===== src/rtl/alu_cmd_ctrl.sv =====
// Frame-based ALU command controller: SYNC, A, B, OP bytes in; result byte, then status byte, out.
// Latency: OP byte accepted in cycle N, ALU sampled in N+1, first o_tx_start in N+2.
// Backpressure: each tx byte waits indefinitely for i_tx_done; bytes arriving while busy are dropped and counted.
module alu_cmd_ctrl #(
  parameter int                MAXTAM        = 8,
  parameter int                TAM_OP        = 6,
  parameter logic [MAXTAM-1:0] SYNC          = MAXTAM'(8'hA5),
  parameter logic [15:0]       TIMEOUT_TICKS = 16'd4800
) (
  input  logic              i_clk,
  input  logic              i_reset,
  input  logic              i_bd,
  input  logic              i_rx_done,
  input  logic [MAXTAM-1:0] i_rx_byte,
  input  logic [MAXTAM-1:0] i_alu_result,
  input  logic              i_alu_carry,
  input  logic              i_tx_done,
  output logic [MAXTAM-1:0] o_data_a,
  output logic [MAXTAM-1:0] o_data_b,
  output logic [TAM_OP-1:0] o_opcode,
  output logic              o_tx_start,
  output logic [MAXTAM-1:0] o_tx_byte,
  output logic              o_busy,
  output logic              o_err,
  output logic [7:0]        o_drop_cnt
);

  typedef enum logic [3:0] {
    IDLE,
    GET_A,
    GET_B,
    GET_OP,
    EXEC,
    SEND_RES,
    WAIT_RES,
    SEND_STS,
    WAIT_STS
  } state_t;

  state_t            state;
  logic [MAXTAM-1:0] result_q;
  logic              carry_q;
  logic [15:0]       tmo_cnt;

  logic in_rx_state;
  logic in_tx_state;
  logic tmo_hit;

  // Receive phase is where the inter-byte timer runs; transmit phase is where bytes are dropped.
  assign in_rx_state = (state == GET_A) || (state == GET_B) || (state == GET_OP);
  assign in_tx_state = (state != IDLE) && !in_rx_state;
  // The tick that would bring the count to TIMEOUT_TICKS; an accepted byte in the same cycle wins.
  assign tmo_hit     = i_bd && (tmo_cnt == TIMEOUT_TICKS - 16'd1);

  // Frame FSM with registered outputs, timeout counter and drop counter.
  always_ff @(posedge i_clk or negedge i_reset) begin
    if (!i_reset) begin
      state      <= IDLE;
      o_data_a   <= '0;
      o_data_b   <= '0;
      o_opcode   <= '0;
      result_q   <= '0;
      carry_q    <= 1'b0;
      o_tx_byte  <= '0;
      o_tx_start <= 1'b0;
      o_busy     <= 1'b0;
      o_err      <= 1'b0;
      o_drop_cnt <= 8'd0;
      tmo_cnt    <= 16'd0;
    end else begin
      o_tx_start <= 1'b0;
      o_err      <= 1'b0;

      if (in_tx_state && i_rx_done && (o_drop_cnt != 8'hFF))
        o_drop_cnt <= o_drop_cnt + 8'd1;

      if (in_rx_state && i_bd)
        tmo_cnt <= tmo_cnt + 16'd1;

      case (state)
        IDLE: begin
          if (i_rx_done && (i_rx_byte == SYNC)) begin
            state   <= GET_A;
            o_busy  <= 1'b1;
            tmo_cnt <= 16'd0;
          end
        end
        GET_A, GET_B, GET_OP: begin
          if (i_rx_done) begin
            tmo_cnt <= 16'd0;
            if (state == GET_A) begin
              o_data_a <= i_rx_byte;
              state    <= GET_B;
            end else if (state == GET_B) begin
              o_data_b <= i_rx_byte;
              state    <= GET_OP;
            end else begin
              o_opcode <= i_rx_byte[TAM_OP-1:0];
              state    <= EXEC;
            end
          end else if (tmo_hit) begin
            // Abandon the frame; operands keep whatever was already latched.
            state   <= IDLE;
            o_busy  <= 1'b0;
            o_err   <= 1'b1;
            tmo_cnt <= 16'd0;
          end
        end
        EXEC: begin
          result_q   <= i_alu_result;
          carry_q    <= i_alu_carry;
          o_tx_byte  <= i_alu_result;
          o_tx_start <= 1'b1;
          state      <= SEND_RES;
        end
        SEND_RES: begin
          // i_tx_done is deliberately not looked at in the start cycle.
          o_tx_byte <= result_q;
          state     <= WAIT_RES;
        end
        WAIT_RES: begin
          if (i_tx_done) begin
            o_tx_byte  <= MAXTAM'({4'hC, 3'b000, carry_q});
            o_tx_start <= 1'b1;
            state      <= SEND_STS;
          end
        end
        SEND_STS: begin
          state <= WAIT_STS;
        end
        WAIT_STS: begin
          if (i_tx_done) begin
            state  <= IDLE;
            o_busy <= 1'b0;
          end
        end
        default: begin
          state  <= IDLE;
          o_busy <= 1'b0;
        end
      endcase
    end
  end

endmodule


===== config.mk =====
export PLATFORM = asap7
export DESIGN_NAME = alu_cmd_ctrl
export DESIGN_NICKNAME = d
export VERILOG_FILES = /design/src/rtl/alu_cmd_ctrl.sv
export SDC_FILE = /design/constraint.sdc
export NUM_CORES = 1
export LEC_CHECK = 0
export BUFFER_PORTS_ARGS = -buffer_cell BUFx3_ASAP7_75t_R
export CORE_MARGIN = 1
export CORE_UTILIZATION = 41
export CORNER = WC
export CTS_CLUSTER_DIAMETER = 8
export DETAILED_ROUTE_END_ITERATION = 10
export SLEW_MARGIN = 20
export SYNTH_ARGS = -nofsm -noshare
export SYNTH_HDL_FRONTEND = slang
export SYNTH_SLANG_ARGS = --single-unit

===== constraint.sdc =====
# times in ps, capacitances in fF
create_clock -name i_clk -period 565 [get_ports i_clk]
set_input_delay 28.25 -clock i_clk [delete_from_list [all_inputs] [get_ports i_clk]]
set_output_delay 28.25 -clock i_clk [all_outputs]
set_load 3 [all_outputs]

==> run_results.csv, run 1 <==
group,metric,value,unit
synthesis,async_flop_share,100.0,%
timing,fin_crit_sh,89.94,%
timing,setup_viol_count_final,0,
timing,tns,0,ps
run,cap_violations,0,
detailed_routing,wl_m3,458,um
synthesis,synth_fa_ha_area_share,0,%
cells_and_area,syn_to_final_growth,28.87,%
synthesis,synthTopCellsByArea,"DFFASRHQNx1 (52%), AO21x1 (7.0%), INVx1 (5.2%)",
min_path,min_path_type,"in2async",
detailed_routing,via_per_inst,5.903,
die,initial_utilization,42.59,%
setup_path,required,627,ps
detailed_routing,post_drt_wl_per_cell,1.563,um
timing,rsz0062_at_grt,"no",
synthesis,yosysTopAreaCellShare,52.12,%
power,vdd_ir_drop_max,4.199,mV
synthesis,yosys.area.top_type,"DFFASRHQNx1",
global_route,grt.total_usage,7.177,%
outcome,status,"completed",
timing,fin_worst_skew,5.835,ps
die,core_area,119.6,um^2
setup_path,cp_max_fo,6,
die,die_area,172.7,um^2
cells_and_area,drive_gt1_share,32.84,%
timing,tightest_slew,186.1,ps
synthesis,synthDistinctLibCells,28,
clocking,clkTransAtPathRegs,31,ps
timing,period_needed,508.2,ps
timing,final_max_slew_viol_count,0,
detailed_routing,vias,3636,
placed_design,gp_congestion,0.5436,
synthesis,synth.cell_area,50.91,um^2
clocking,cts_tree,"built",
setup_path,crit_path_end_kind,"flip-flop",
setup_path,path_class,"reg2reg",
synthesis,synth_common_cells,"DFFASRHQNx1 (70), INVx1 (61), AO21x1 (41)",
clocking,cts.sinks,70,
global_route,gr-total-overflow,0,
clocking,cts_buffer_depth,2,
clocking,cts_buffers,9,
cells_and_area,n_antenna_cell,0,
global_route,grt_pass1_wl,1634,um
setup_path,crit_path_start,"tmo_cnt[1]",
clocking,clockRootBuffer,"BUFx4",
global_route,grt_max_degree,42,
detailed_routing,wl_m2,389,um
placed_design,place_hpwl,695.9,um
detailed_routing,ant_nets,0,
detailed_routing,drt_iter0_drc,94,
die,die-height,13.14,um
power,p_leak,623.8,nW
synthesis,yosysSeqAreaShare,52.12,%
detailed_routing,wl_m4,64,um
timing,clock.fmax,1.968,GHz
die,rows,40,
timing,hold_viol,0,
detailed_routing,first_pass_iters,3,
synthesis,synth_seq_cells,70,
synthesis,synthFlopType,"DFFASRHQNx1",
cells_and_area,utilization,54.88,%
clocking,cts_max_level,3,
cells_and_area,n_fill_cell,689,
synthesis,yosys_warnings,1,
global_route,grt_pass1_vias,3569,
clocking,clk_latency,91,ps
synthesis,synth_comb_area_leader,"simple AND/OR/NAND/NOR gates",
synthesis,syn-mean-instance-area,0.1426,um^2
die,die_width,13.14,um
synthesis,synth_simple_gate_area_share,23.88,%
setup_path,start_kind,"flip-flop",
die,num_io_pins,63,
synthesis,synth_compound_area_share,13.66,%
cells_and_area,nets,554,
power,p_per_area,7818,nW/um^2
synthesis,yosysMostFrequentCell,"DFFASRHQNx1",
synthesis,synth_xor_area_share,2.835,%
setup_path,crit_arrival,570,ps
detailed_routing,drcViolationCount,0,
synthesis,syn_inst,357,
placed_design,port_buffers,62,
detailed_routing,wl,963,um
timing,timing.slew.headroom,41.85,%
setup_path,r2r_start,"tmo_cnt[1]",
## sequential cells by signal, indices dropped and copies added, names as in the netlist, 4 cells and up
register,flops
o_tx_byte,8
o_data_a,8
o_drop_cnt,8
tmo_cnt,16
o_opcode,6
o_data_b,8
state,4
result_q,8
## timing repair
action,CTS,global route
setup endpoints to repair,0,0
setup buffers,0,0
hold buffers,39,0
hold endpoints to repair,80,0
## worst paths after layout
kind,endpoint,slack [ps],depth (start not counted)
min in group i_clk,o_tx_start,12,3
max in group asynchronous,result_q[1],511,4
hold / removal,o_drop_cnt[2],6,4
setup reg to reg,tmo_cnt[15],57,6
hold reg to reg,o_drop_cnt[7],87,1
setup / recovery,tmo_cnt[15],57,6
## layout make-up
type / instances / area (um^2) / share of cell area [%]
Tie cell: 70 / 3.062 / 4.667
Clock buffer: 14 / 1.385 / 2.111
Clock inverter: 1 / 0.07290 / 0.1111
Timing Repair Buffer: 109 / 8.996 / 13.71
Sequential cell: 70 / 26.54 / 40.44
Tap cell: 80 / 2.333 / 3.556
Multi-Input combinational cell: 211 / 20.56 / 31.33
Inverter: 61 / 2.668 / 4.067
## power by group
part           leakage [nW]  switching [mW]  internal (mW)
clock                  23.0          0.0372         0.0329
combinational           444           0.128          0.125
sequential              157          0.0277          0.162
total                   624           0.193          0.320
## per-layer routing
metal  global-route usage, %  vias up  share of wire (%)
M7                         0        -                  0
M6                         0        0                  0
M5                     3.774        0                5.2
M4                     2.034       49                6.6
M3                     13.49      167                 48
M2                     16.16     1983                 40
M1                         -     1437                  -
## cell families after synthesis
family	count (synthesis)
AOI/OAI and AO/OA	69
xor gates and xnor gates	9
buffers and inverters	75
DFF	70
other	1
and+or+nand+nor	133
## cell usage in the layout, fill, tap and decap left out, drive strengths merged
| cell type | Yosys | routed |
|---|---|---|
| NOR2 | 29 | 29 |
| TIEHI | 1 | 70 |
| AO21 | 41 | 41 |
| XNOR2 | 6 | 6 |
| OA21 | 7 | 7 |
| OAI21 | 7 | 7 |
| OA211 | 3 | 3 |
| OR4 | 7 | 7 |
| AND2 | 22 | 22 |
| DFFASRHQN | 70 | 70 |
| BUF | 14 | 123 |
| INV | 61 | 62 |
| OR5 | 2 | 2 |
| NOR3 | 1 | 1 |
| OAI22 | 5 | 5 |
| AND4 | 6 | 6 |
| AO221 | 2 | 2 |
| XOR2 | 3 | 3 |
| AO32 | 4 | 4 |
| OR2 | 10 | 10 |
| AND3 | 23 | 23 |
| OR3 | 12 | 12 |
| NAND2 | 20 | 20 |
| AND5 | 1 | 1 |
## metrics by stage
stage	instance area, um^2	hold WS, ps	instances	setup WS, ps	total power [mW]
floorplan	53.93	0.002193	426	67.63	0.3777
global placement	61.24	64.15	562	66.05	0.4412
detailed placement	61.24	64.25	562	60.80	0.4436
CTS	65.61	7.510	616	58.66	0.5176
global route	65.61	3.434	616	47.49	0.5355
finish	65.61	6.059	616	56.82	0.5129
## critical path, cell delays in order (launching register included)
cell and delay, ps:
DFFASRHQNx1 111, OR4x1 73, OR2x2 44, OR4x1 81, OR5x1 88, XOR2x2 57
AND2x4 26
Note: power is estimated with default switching activity, not from simulation.
==> run 2, diff against run 1 <==
==> constraint.sdc (replaced) <==
# times in ps, capacitances in fF
create_clock -name i_clk -period 645 [get_ports i_clk]
set_input_delay 32.25 -clock i_clk [delete_from_list [all_inputs] [get_ports i_clk]]
set_output_delay 32.25 -clock i_clk [all_outputs]
set_load 3 [all_outputs]
==> run_results.csv, run 2 (synthesis gave the netlist of run 1 again) <==
group,metric,value,unit
setup_path,start_kind,"flip-flop",
global_route,gr-total-overflow,0,
timing,tightest_slew,217.9,ps
timing,hold_viol,0,
placed_design,place_hpwl,677.5,um
setup_path,required,705,ps
outcome,status,"completed",
die,rows,40,
timing,fin_worst_skew,7.001,ps
detailed_routing,drcViolationCount,0,
detailed_routing,wl_m4,67,um
detailed_routing,wl_m2,378,um
die,initial_utilization,42.59,%
clocking,clockRootBuffer,"BUFx4",
detailed_routing,wl,956,um
cells_and_area,drive_gt1_share,32.96,%
setup_path,crit_path_start,"state[3]",
placed_design,dp_slack,116.1,ps
detailed_routing,wl_m3,467,um
die,die_area,172.7,um^2
clocking,clk_latency,91,ps
timing,period_needed,536.5,ps
setup_path,crit_path_end_kind,"flip-flop",
detailed_routing,first_pass_iters,3,
cells_and_area,syn_to_final_growth,30.13,%
placed_design,port_buffers,62,
timing,clock.fmax,1.864,GHz
clocking,cts.sinks,70,
timing,setup_viol_count_final,0,
global_route,grt.total_usage,6.949,%
timing,timing.final.ws_setup,108.5,ps
detailed_routing,via_per_inst,5.893,
die,die_width,13.14,um
setup_path,cp_max_fo,8,
clocking,cts_tree,"built",
cells_and_area,nets,554,
timing,timing.slew.headroom,31.90,%
cells_and_area,n_antenna_cell,0,
clocking,cts_buffer_depth,2,
clocking,cts_max_level,3,
cells_and_area,final_cell_area,66.25,um^2
power,p_per_area,6935,nW/um^2
detailed_routing,drt_iter0_drc,90,
clocking,postCtsSetupBuffers,0,
power,vdd_ir_drop_max,2.931,mV
setup_path,path_class,"reg2reg",
global_route,grt_pass1_vias,3504,
die,num_io_pins,63,
die,die-height,13.14,um
min_path,min_path_type,"in2reg",
cells_and_area,final_cell_mix,"DFFASRHQNx1 (70), TIEHIx1 (70), BUFx3 (62)",
die,core_area,119.6,um^2
min_path,hp-start,"i_tx_done",
placed_design,gp_congestion,0.5275,
timing,final_max_slew_viol_count,0,
clocking,clkTransAtPathRegs,32,ps
detailed_routing,ant_nets,0,
setup_path,r2r_start,"state[3]",
detailed_routing,vias,3636,
timing,tns,0,ps
setup_path,crit_arrival,597,ps
placed_design,place_area,60.87,um^2
timing,fin_crit_sh,83.17,%
global_route,grt_pass1_wl,1598,um
timing,rsz0062_at_grt,"no",
power,p_leak,634.7,nW
run,cap_violations,0,
cells_and_area,top_register,"tmo_cnt",
cells_and_area,largest_reg_flops,16,
clocking,cts_buffers,9,
global_route,grt_max_degree,52,
detailed_routing,post_drt_wl_per_cell,1.549,um
## run 2: changes by cell type in the layout (fill, tap and decap cells not counted), sizes merged
| cell | before | now |
|---|---|---|
| INV | 62 | 63 |
## run 2: repair_timing
action / in CTS / in global routing
setup endpoints to repair: 0 / 0
resized for setup: 0 / 0
hold endpoints to repair: 87 / 12
hold buffers: 36 / 5
## run 2: metrics by stage
step / hold slack (ps) / utilization [%] / total power [mW] / cells
6_report: 15.19 / 55.41 / 0.4594 / 617
5_1_grt: 8.336 / 55.41 / 0.4801 / 617
4_1_cts: 0.8724 / 54.67 / 0.4620 / 610
3_5_place_dp: 67.97 / 50.91 / 0.3863 / 558
3_3_place_gp: 68.10 / 50.91 / 0.3847 / 558
2_1_floorplan: 4.002 / - / 0.3309 / 426
## run 2: worst paths after layout
check / endpoint / slack, ps / depth (start not counted)
min in group asynchronous: o_opcode[4] / 26 / 5
max reg2reg: tmo_cnt[15] / 109 / 6
max in group asynchronous: o_err / 544 / 5
max: tmo_cnt[15] / 109 / 6
min reg2reg: o_drop_cnt[7] / 86 / 1
min: o_tx_start / 15 / 3
## run 2: layout make-up
class                   instances  area, um^2
multi-input cells             211       20.56
repair buffers                109       9.229
well taps                      80       2.333
fillers                       686       53.30
clock buffers                  14       1.720
clock inverters                 2      0.1458
tie cells                      70       3.062
flip-flops and latches         70       26.54
inverters                      61       2.668
## run 2: worst max-delay path: stages (launching register included)
cell and delay [ps]:
DFFASRHQNx1 131, NAND2x2 47, OR3x1 68, OR4x1 88
OR5x1 88, XOR2x2 57, AND2x4 26
## run 2: report_power, final
group	switching (mW)	leakage (nW)	total, mW	internal (mW)
clock network	0.0337	32.1	0.0728	0.0390
registers	0.0245	157	0.166	0.142
logic	0.111	446	0.220	0.109
## run 2: metal layers
metal  global-route usage, %  vias to the layer above  share of wire [%]
M1                         -                     1438                  -
M2                     15.64                     1963                 40
M3                     13.48                      189                 49
M4                     2.260                       46                7.0
M5                     2.796                        0                4.3
M6                         0                        0                  0
M7                         0                        -                  0
